File: src/rtl/stream_video_sat_out.sv
// Video output stage: rounds/shifts signed R/G/B sums, saturates to 8 bits and packs them
// into 24-bit AXI4-Stream video. SOF comes from internal counters; tlast is passed through.
module stream_video_sat_out #(
    parameter int SUM_WIDTH = 18,
    parameter int SHIFT     = 0,
    parameter int IMG_W     = 20,
    parameter int IMG_H     = 20
) (
    input  logic                   clk,
    input  logic                   reset,
    input  logic [3*SUM_WIDTH-1:0] s_axis_sum_tdata,
    input  logic                   s_axis_sum_tvalid,
    output logic                   s_axis_sum_tready,
    input  logic                   s_axis_sum_tlast,
    output logic [23:0]            m_axis_video_tdata,
    output logic                   m_axis_video_tvalid,
    input  logic                   m_axis_video_tready,
    output logic                   m_axis_video_tuser,
    output logic                   m_axis_video_tlast,
    output logic                   line_err
);

    localparam int VW = SUM_WIDTH + 1;
    localparam int CW = (IMG_W > 1) ? $clog2(IMG_W) : 1;
    localparam int LW = (IMG_H > 1) ? $clog2(IMG_H) : 1;
    // Half an LSB of the shifted result; collapses to 0 when SHIFT is 0.
    localparam logic signed [VW-1:0] RND  = VW'((1 << SHIFT) >> 1);
    localparam logic signed [VW-1:0] MAXV = VW'(255);

    logic          enable;
    logic          accept;
    logic          col_end;
    logic [CW-1:0] col_cnt;
    logic [LW-1:0] line_cnt;

    logic                 s1_valid;
    logic                 s1_user;
    logic                 s1_last;
    logic signed [VW-1:0] s1_r;
    logic signed [VW-1:0] s1_g;
    logic signed [VW-1:0] s1_b;

    function automatic logic signed [VW-1:0] round_shift(input logic [SUM_WIDTH-1:0] s);
        logic signed [VW-1:0] v;
        v = $signed({s[SUM_WIDTH-1], s});
        return (v + RND) >>> SHIFT;
    endfunction

    function automatic logic [7:0] sat8(input logic signed [VW-1:0] v);
        logic [7:0] r;
        if (v[VW-1])
            r = 8'h00;
        else if (v > MAXV)
            r = 8'hFF;
        else
            r = v[7:0];
        return r;
    endfunction

    // The whole pipeline stalls only while the output holds an unaccepted beat.
    assign enable            = !m_axis_video_tvalid || m_axis_video_tready;
    assign s_axis_sum_tready = enable && !reset;
    assign accept            = s_axis_sum_tvalid && s_axis_sum_tready;
    assign col_end           = (col_cnt == CW'(IMG_W - 1));

    always_ff @(posedge clk) begin
        if (reset) begin
            col_cnt  <= '0;
            line_cnt <= '0;
            line_err <= 1'b0;
        end else begin
            line_err <= accept && (s_axis_sum_tlast != col_end);
            if (accept) begin
                // A missing tlast at the last column still closes the line.
                if (s_axis_sum_tlast || col_end) begin
                    col_cnt  <= '0;
                    line_cnt <= (line_cnt == LW'(IMG_H - 1)) ? '0 : line_cnt + LW'(1);
                end else begin
                    col_cnt <= col_cnt + CW'(1);
                end
            end
        end
    end

    always_ff @(posedge clk) begin
        if (reset) begin
            s1_valid            <= 1'b0;
            s1_user             <= 1'b0;
            s1_last             <= 1'b0;
            s1_r                <= '0;
            s1_g                <= '0;
            s1_b                <= '0;
            m_axis_video_tvalid <= 1'b0;
            m_axis_video_tdata  <= '0;
            m_axis_video_tuser  <= 1'b0;
            m_axis_video_tlast  <= 1'b0;
        end else if (enable) begin
            s1_valid <= accept;
            s1_user  <= accept && (col_cnt == '0) && (line_cnt == '0);
            s1_last  <= accept && s_axis_sum_tlast;
            s1_r     <= round_shift(s_axis_sum_tdata[3*SUM_WIDTH-1:2*SUM_WIDTH]);
            s1_g     <= round_shift(s_axis_sum_tdata[2*SUM_WIDTH-1:SUM_WIDTH]);
            s1_b     <= round_shift(s_axis_sum_tdata[SUM_WIDTH-1:0]);

            m_axis_video_tvalid <= s1_valid;
            m_axis_video_tdata  <= {sat8(s1_r), sat8(s1_g), sat8(s1_b)};
            m_axis_video_tuser  <= s1_user;
            m_axis_video_tlast  <= s1_last;
        end
    end

endmodule

File: config.mk
export PLATFORM = asap7
export DESIGN_NAME = stream_video_sat_out
export DESIGN_NICKNAME = d
export VERILOG_FILES = /design/src/rtl/stream_video_sat_out.sv
export SDC_FILE = /design/constraint.sdc
export NUM_CORES = 1
export LEC_CHECK = 0
export ABC_AREA = 0
export BUFFER_PORTS_ARGS = -buffer_cell BUFx2_ASAP7_75t_R
export CORE_UTILIZATION = 25
export CORNER = WC
export CTS_CLUSTER_DIAMETER = 5
export DETAILED_ROUTE_END_ITERATION = 6
export GPL_TIMING_DRIVEN = 0
export PLACE_DENSITY_LB_ADDON = 0.2
export SYNTH_ARGS = -nofsm -noshare
export SYNTH_HDL_FRONTEND = slang
export SYNTH_SLANG_ARGS = --single-unit
File: constraint.sdc
# times in ps, capacitances in fF
create_clock -name clk -period 500 [get_ports clk]
set_clock_uncertainty 15 [all_clocks]
set_input_delay 100 -clock clk [delete_from_list [all_inputs] [get_ports clk]]
set_output_delay 100 -clock clk [all_outputs]
set_load 10 [all_outputs]
==> flow_metrics.tcl, run 1 <==
set metrics [dict create \
    p_int_uw 261 \
    area_delta_synth_final_pct 20.7 \
    syn_inst 413 \
    rows 54 \
    drc 0 \
    synth_area_sq_um 55.0 \
    power.switching_uw 105 \
    cts.sinks 95 \
    cts-root-buf "BUFx4" \
    die-area_sq_um 283 \
    yosys.area.top_type_share_pct 50.4 \
    drt-vias-per-instance 6.10 \
    relSlewSlack_pct 63.9 \
    routabilityCongestion 0.522 \
    clk_latency_ps 97 \
    initial_core_util_pct 25.5 \
    worst_slew_pin_slew_ps 116 \
    wl_per_cell_microns 1.93 \
    die_x_microns 16.8 \
    grt_pass1_vias 3720 \
    min_period_over_period_pct 91.9 \
    crit_path_start "m_axis_video_tvalid" \
    fin_cells 624 \
    setup_viol 0 \
    placed_cell_area_sq_um 64.5 \
    yosys_warnings 1 \
    grt.total_usage_pct 5.24 \
    wl_m2_microns 520 \
    vias 3804 \
    avgSynthCellArea_sq_um 0.133 \
    fp.dieH_microns 16.8 \
    pre_cts_slack_ps -5.43 \
    synthTopCellsByArea "DFFHQNx1 50%, AO22x1 13%, INVx1 7.4%" \
    antenna_left 0 \
    setup.worst_path.class "flip-flop to primary output" \
    grt_max_degree 19 \
    finalHoldViolCount 0 \
    overflow 0 \
    numPortBuffers 87 \
    min_path_cells 2 \
    ctsHtreeMaxLevel 3 \
    post-route-util_pct 30.8 \
    dr.pass1.iters 3 \
    outcome "finished, final reports clean" \
    slew_viol_final 0 \
    clk_path_buf_depth 2 \
    sw_frac_of_total_pct 28.6 \
    yosysSeqAreaShare_pct 50.4 \
    design.core.area_sq_um 216 \
    critPathCaptureType "primary output" \
    ios 88 \
    route.m3.wl_microns 534 \
    power_frac_seq_pct 53.2 \
    synth_nets 472 \
    synthDistinctLibCells 26 \
    synth_area_leader_cell "DFFHQNx1" \
    start_kind "flip-flop" \
    clk_pin_slew_worst_paths_ps 43 \
    powerDensity_mw_per_mm2 5530 \
    worstPathMaxFanout 18 \
    grt_pass1_wl_microns 1870 \
    wl_m4_microns 72 \
    placedCellCount 608 \
    drt_iter0_markers 44 \
    reg2reg_depth 6 \
    r2r_start "m_axis_video_tvalid" \
    drt_wl_total_microns 1200 \
    hold_path.class "primary input to flip-flop" \
    cts_buffers 9 \
    cp.arrival_ps 345 \
    power_frac_comb_pct 18.3 \
    tritoncts "done" \
    power_uw 367 \
    final_area_sq_um 66.3 \
    layout_setup_ws_ps 40.3 \
    layout_min_cycle_time_ps 460 \
    critPathRequiredTime_ps 385 \
    hold_buffers 0 \
    drive_gt1_share_pct 32.6 \
    power_frac_clock_pct 28.5 \
    max_freq_mhz 2180 \
    grt_setup_unrepaired "no" \
    fin_tns_setup_ps 0 \
    diodes 0 \
    cap_violations 0 \
    vdd_drop_max_mv 1.38 \
    p_leak_nw 710 \
    dp_hpwl_microns 887 \
    whs_ps 15.4 \
    ys_ff_latch 95 \
    min_from "s_axis_sum_tdata[52]" \
    fin_nets 570 \
]
-- cell usage in the layout (no fill, tap or decap), drive strengths merged --
cell and n:
BUF 148, INV 96, DFFHQN 95, AO22 56, NAND2 27, AO32 25, AND3 11, OR3 8
AO21 7, AND4 7, AND2 6, OA21 4, OAI21 4, OR5 4, NOR2 3, OA211 3
AND5 3, OR4 3, AOI21 2, OR2 1, NOR3 1, XOR2 1, OAI22 1
-- Yosys cell counts, drive strengths merged --
master   n
OR5      4
OAI21    4
AND3    11
AND2     6
OAI22    1
NAND2   27
XOR2     1
AND4     7
AO21     7
AOI21    2
NOR3     1
NOR2     3
OR2      1
OA211    3
DFFHQN  95
INV     93
OR3      8
OA21     4
AND5     3
BUF     48
AO32    25
AO22    56
OR4      3
-- worst max-delay path, stage by stage (launching register included) --
cell      delay [ps]
DFFHQNx1          85
OR2x2             48
AND2x4            54
BUFx3             58
-- final timing paths --
| kind | to | slack (ps) |
|---|---|---|
| hold reg to reg | s1_last | 67 |
| setup reg to reg | m_axis_video_tdata[2] | 83 |
| setup / recovery | s_axis_sum_tready | 40 |
| hold / removal | s1_r[16] | 15 |
-- state kept, by name (all words and copies together) (netlist names) --
signal               flops
m_axis_video_tdata      24
s1_b                    18
s1_g                    18
s1_r                    18
col_cnt                  5
line_cnt                 5
line_err                 1
m_axis_video_tlast       1
m_axis_video_tuser       1
m_axis_video_tvalid      1
s1_last                  1
s1_user                  1
s1_valid                 1
-- logic make-up (layout without fill, tap and decap cells) --
kind of cell	after synthesis	after routing	synth area share, %
DFF	95	95	50.4
xor gates and xnor gates	1	1	0.292
and+or+nand+nor	74	74	12.6
buffers and inverters	141	244	14.0
AOI/OAI and AO/OA	102	102	22.7
-- power by group through the flow --
stage | clock network (mW) | logic [mW] | registers (mW)
final | 0.104 | 0.0671 | 0.195
after global routing | 0.113 | 0.0706 | 0.196
after CTS | 0.108 | 0.0678 | 0.195
after detailed placement | 0 | 0.0675 | 0.202
after global placement | 0 | 0.0672 | 0.202
after floorplan | 0 | 0.0507 | 0.201
-- layer usage --
metal,share of wire [%],vias to the layer above,track usage [%]
M1,-,1570,-
M2,43,2022,11.4
M3,44,153,9.77
M4,6.0,59,2.13
M5,6.2,0,2.47
M6,0,0,0
M7,0,-,0
-- layout make-up --
cell class	count	area, sq um
flip-flops and latches	95	27.7
repair buffers	88	6.43
inverters	93	4.07
clock buffers	13	1.52
clock inverters	3	0.277
multi-input cells	177	19.6
fillers	1015	149
plain buffers	47	3.57
well taps	108	3.15
-- repair_timing --
action                     4_1_cts  5_1_grt
resized for setup                2        0
setup buffers                    0        1
setup endpoints to repair        1        1
Power figures use the tool's default switching activity.
==> run 2: changes to the inputs <==
==> constraint.sdc (replaced) <==
# times in ps, capacitances in fF
create_clock -name clk -period 580 [get_ports clk]
set_clock_uncertainty 15 [all_clocks]
set_input_delay 116 -clock clk [delete_from_list [all_inputs] [get_ports clk]]
set_output_delay 116 -clock clk [all_outputs]
set_load 10 [all_outputs]
==> run 2 against run 1 <==
Sequential share of layout area is essentially flat. Sequential power shrank 14%. Global-route usage is essentially flat. Core utilization is essentially flat. Critical path depth grew 1. Design area is essentially flat. Routed wire length is essentially flat. Via count grew 0.87%. Power shrank 14%. Non-clock buffer count grew 1. Final cell count grew 0.16%. Largest power group unchanged. Highest routed layer unchanged.
==> flow_metrics.tcl, run 2 (synthesis gave the netlist of run 1 again) <==
set metrics [dict create \
    routabilityCongestion 0.522 \
    outcome "finished, final reports clean" \
    critPathCaptureType "primary output" \
    pre_cts_slack_ps 42.6 \
    critPathRequiredTime_ps 449 \
    clk_pin_slew_worst_paths_ps 45 \
    antenna_left 0 \
    grt_pass1_vias 3720 \
    rows 54 \
    placed_cell_area_sq_um 64.5 \
    grt_setup_unrepaired "no" \
    grt_pass1_wl_microns 1860 \
    min_from "s_axis_sum_tdata[52]" \
    grt_max_degree 16 \
    regToRegSetupSlack_ps 165 \
    vdd_drop_max_mv 1.19 \
    ios 88 \
    die_x_microns 16.8 \
    layout_min_cycle_time_ps 530 \
    min_period_over_period_pct 91.3 \
    cts_buffers 9 \
    cap_violations 0 \
    fin_tns_setup_ps 0 \
    drive_gt1_share_pct 32.7 \
    wl_per_cell_microns 1.92 \
    initial_core_util_pct 25.5 \
    setup_viol 0 \
    setup.worst_path.class "flip-flop to primary output" \
    route.m3.wl_microns 534 \
    drt_iter0_markers 48 \
    design.core.area_sq_um 216 \
    dr.pass1.iters 3 \
    ctsHtreeMaxLevel 3 \
    clk_latency_ps 98 \
    numPortBuffers 87 \
    finalHoldViolCount 0 \
    r2r_start "m_axis_video_tvalid" \
    fp.dieH_microns 16.8 \
    largest_register_ffs 24 \
    final_area_sq_um 66.4 \
    tritoncts "done" \
    final_cell_mix "134 x BUFx2, 95 x DFFHQNx1, 93 x INVx1" \
    cts.sinks 95 \
    p_leak_nw 710 \
    powerDensity_mw_per_mm2 4770 \
    dp_hpwl_microns 887 \
    slew_viol_final 0 \
    start_kind "flip-flop" \
    drc 0 \
    vias 3837 \
    diodes 0 \
    multi_input_area_sq_um 19.6 \
    worstPathMaxFanout 10 \
    reg2reg_depth 6 \
    area_delta_synth_final_pct 20.7 \
    final_common_cell "BUFx2" \
    area.sequential_sq_um 27.7 \
    hold_buffers 0 \
    top_register "m_axis_video_tdata" \
    post-route-util_pct 30.8 \
    crit_path_start "m_axis_video_tvalid" \
    cp-endpoint "s_axis_sum_tready" \
    fillers 1016 \
    die-area_sq_um 283 \
    drt_wl_total_microns 1200 \
    grt.total_usage_pct 5.23 \
    drt-vias-per-instance 6.14 \
    cts-root-buf "BUFx4" \
    fin_nets 571 \
    overflow 0 \
    cp.arrival_ps 399 \
    rr_endpoint "m_axis_video_tdata[2]" \
    worst_slew_pin_slew_ps 113 \
    layout_setup_ws_ps 50.5 \
    wl_m2_microns 518 \
    relSlewSlack_pct 64.8 \
    max_freq_mhz 1890 \
    clk_path_buf_depth 2 \
    hold_path.class "primary input to flip-flop" \
    wl_m4_microns 75 \
]
run 2: how the worst min path moves through the flow:
stage | end | slack [ps] | cells after the start
2_1_floorplan | s1_last | 60 | 1
3_3_place_gp | s1_last | 64 | 1
3_5_place_dp | m_axis_video_tvalid | 65 | 1
4_1_cts | s1_g[3] | 27 | 2
5_1_grt | s1_g[3] | 20 | 2
6_report | s1_r[16] | 30 | 2
run 2: per-layer routing:
metal,share of wire (%),GRT usage (%)
M4,6.2,2.11
M7,0,0
M6,0,0
M5,6.2,2.47
M3,44,9.71
M2,43,11.5
run 2: power breakdown:
group	internal, mW	total [mW]	switching [mW]	leakage [nW]
sequential	0.163	0.168	0.00555	271
clock	0.0393	0.0902	0.0509	30.8
combinational	0.0233	0.0579	0.0342	408
run 2: critical path, stage by stage (launching register included):
cell,delay (ps)
DFFHQNx1,85
OR2x2,46
AND2x2,56
BUFx2,56
BUFx3,56
run 2: area by class of cell:
type | count | area share, %
clock buffers | 13 | 2.29
inverters | 93 | 6.13
well taps | 108 | 4.75
repair buffers | 88 | 9.69
flip-flops and latches | 95 | 41.7
clock inverters | 3 | 0.417
plain buffers | 48 | 5.49
multi-input cells | 177 | 29.5
run 2: stage by stage:
stage | hold slack, ps | instances | power [mW]
final | 30.0 | 625 | 0.316
after CTS | 26.9 | 624 | 0.320
after global routing | 20.3 | 625 | 0.327
after global placement | 64.2 | 608 | 0.232
after detailed placement | 64.9 | 608 | 0.233
after floorplan | 59.8 | 413 | 0.217
run 2: what timing repair did:
action	in CTS	in global routing
setup endpoints to repair	0	1
setup buffers	0	1
resized for setup	0	1
==> run 3: changes to the inputs <==
--- a/config.mk
+++ b/config.mk
@@ -7,6 +7,8 @@
 export LEC_CHECK = 0
 export ABC_AREA = 0
 export BUFFER_PORTS_ARGS = -buffer_cell BUFx2_ASAP7_75t_R
+export CELL_PAD_IN_SITES_DETAIL_PLACEMENT = 1
+export CELL_PAD_IN_SITES_GLOBAL_PLACEMENT = 1
 export CORE_UTILIZATION = 25
 export CORNER = WC
 export CTS_CLUSTER_DIAMETER = 5
==> constraint.sdc (replaced) <==
# times in ps, capacitances in fF
create_clock -name clk -period 580 [get_ports clk]
set_clock_uncertainty 15 [all_clocks]
set_input_delay 116 -clock clk [delete_from_list [all_inputs] [get_ports clk]]
set_output_delay 116 -clock clk [all_outputs]
set_load 1 [all_outputs]
==> run 3 against run 2 <==
Maximum frequency decreased by 2.2%. Largest power group unchanged. Via count shrank 1.8%. Highest routed layer unchanged. Setup slack worse by 12 ps. Clock-buffer cell count down 2. Critical path depth unchanged. Critical path type unchanged.
==> flow_metrics.tcl, run 3 (synthesis gave the netlist of run 1 again) <==
set metrics [dict create \
    layout_min_cycle_time_ps 541 \
    numPortBuffers 87 \
    fin_nets 570 \
    cap_violations 0 \
    grt_pass1_wl_microns 1950 \
    routabilityCongestion 0.510 \
    grt_max_degree 17 \
    worstPathMaxFanout 10 \
    initial_core_util_pct 25.5 \
    worst_slew_pin_slew_ps 119 \
    critPathCaptureType "primary output" \
    grt_setup_unrepaired "no" \
    powerDensity_mw_per_mm2 4600 \
    power_uw 305 \
    cpMaxStageDelayCell "DFFHQNx1" \
    antenna_left 0 \
    clk_pin_slew_worst_paths_ps 45 \
    wl_m2_microns 531 \
    final_common_cell "BUFx2" \
    grt.total_usage_pct 5.50 \
    die_x_microns 16.8 \
    rows 54 \
    diodes 0 \
    postCtsSetupRepairBufs 0 \
    relSlewSlack_pct 62.9 \
    setup_viol 0 \
    dr.pass1.iters 4 \
    dp_hpwl_microns 912 \
    vdd_drop_max_mv 0.925 \
    critical-path-max-stage-delay_ps 102 \
    worstPathCellList "OR2x2, AND2x2, BUFx2, BUFx2" \
    top_register "m_axis_video_tdata" \
    whs_ps 28.9 \
    clk_path_buf_depth 2 \
    maxUsedRoutingLayer "M5" \
    finalHoldViolCount 0 \
    fp.dieH_microns 16.8 \
    outcome "finished, final reports clean" \
    drt_wl_total_microns 1230 \
    path_delay_family "simple AND/OR/NAND/NOR gates" \
    critPathRequiredTime_ps 449 \
    max_freq_mhz 1850 \
    layout_setup_ws_ps 38.5 \
    tritoncts "done" \
    drt-vias-per-instance 6.04 \
    crit_buf_inv 2 \
    ctsHtreeMaxLevel 3 \
    wl_per_cell_microns 1.98 \
    hold_buffers 0 \
    grt_pass1_vias 3897 \
    min_period_over_period_pct 93.4 \
    drc 0 \
    drive_gt1_share_pct 32.6 \
    ios 88 \
    p_leak_nw 711 \
    vias 3767 \
    final_cell_mix "134 x BUFx2, 95 x DFFHQNx1, 93 x INVx1" \
    largest_register_ffs 24 \
    start_kind "flip-flop" \
    setup.worst_path.class "flip-flop to primary output" \
    wl_m4_microns 72 \
    overflow 0 \
    route.m3.wl_microns 561 \
    crit_top_cell "BUFx2" \
    fin_tns_setup_ps 0 \
    hold_path.class "primary input to flip-flop" \
    cts.sinks 95 \
    design.core.area_sq_um 216 \
    cts_resized 0 \
    slew_viol_final 0 \
    fillers 1192 \
    clk_latency_ps 98 \
    cts-root-buf "BUFx4" \
    drt_iter0_markers 53 \
    die-area_sq_um 283 \
    area_delta_synth_final_pct 20.7 \
    pre_cts_slack_ps 68.0 \
    cp.arrival_ps 410 \
    cts_buffers 9 \
]
run 3: cell types whose count changed in the layout (fill, tap and decap cells not counted):
| cell | change |
|---|---|
| BUFx10 | -2 |
| BUFx24 | +1 |
| BUFx3 | -1 |
| BUFx4f | -1 |
| INVx3 | +1 |
| INVx6 | +1 |
run 3: worst paths after layout:
check | startpoint | endpoint | slack (ps) | cells after the start
worst max register to register | m_axis_video_tvalid | m_axis_video_tdata[1] | 181 | 5
worst max-delay path | m_axis_video_tvalid | s_axis_sum_tready | 39 | 4
worst min-delay path | s_axis_sum_tdata[13] | s1_b[13] | 29 | 2
worst min register to register | s1_last | s1_last | 62 | 1
run 3: worst reg2reg max path, stage by stage (launching register included):
cell and delay (ps):
DFFHQNx1 104, NOR2x1 53, AND2x2 67, BUFx2 62, AO32x1 52, BUFx2 27
run 3: power breakdown:
| group | internal (mW) | switching, mW |
|---|---|---|
| sequential | 0.162 | 0.00563 |
| combinational | 0.0229 | 0.0180 |
| clock | 0.0408 | 0.0549 |
| total | 0.226 | 0.0785 |
run 3: metrics by stage:
stage	cells	area [sq um]	util (%)
2_1_floorplan	413	55.0	-
3_3_place_gp	608	64.5	29.9
3_5_place_dp	608	64.5	29.9
4_1_cts	624	66.4	30.8
5_1_grt	624	66.4	30.8
6_report	624	66.4	30.8
run 3: metal layers:
layer / GRT usage (%) / vias to the layer above
M1: - / 1570
M2: 12.2 / 1984
M3: 10.4 / 151
M4: 2.16 / 62
M5: 2.24 / 0
M6: 0 / 0
M7: 0 / -
run 3: area by class of cell:
class | count | area [sq um] | share of cell area, %
Inverter | 93 | 4.07 | 6.13
Clock buffer | 11 | 1.43 | 2.15
Tap cell | 108 | 3.15 | 4.75
Timing Repair Buffer | 87 | 6.34 | 9.56
Multi-Input combinational cell | 177 | 19.6 | 29.5
Buffer | 48 | 3.65 | 5.49
Sequential cell | 95 | 27.7 | 41.7
Clock inverter | 5 | 0.467 | 0.703
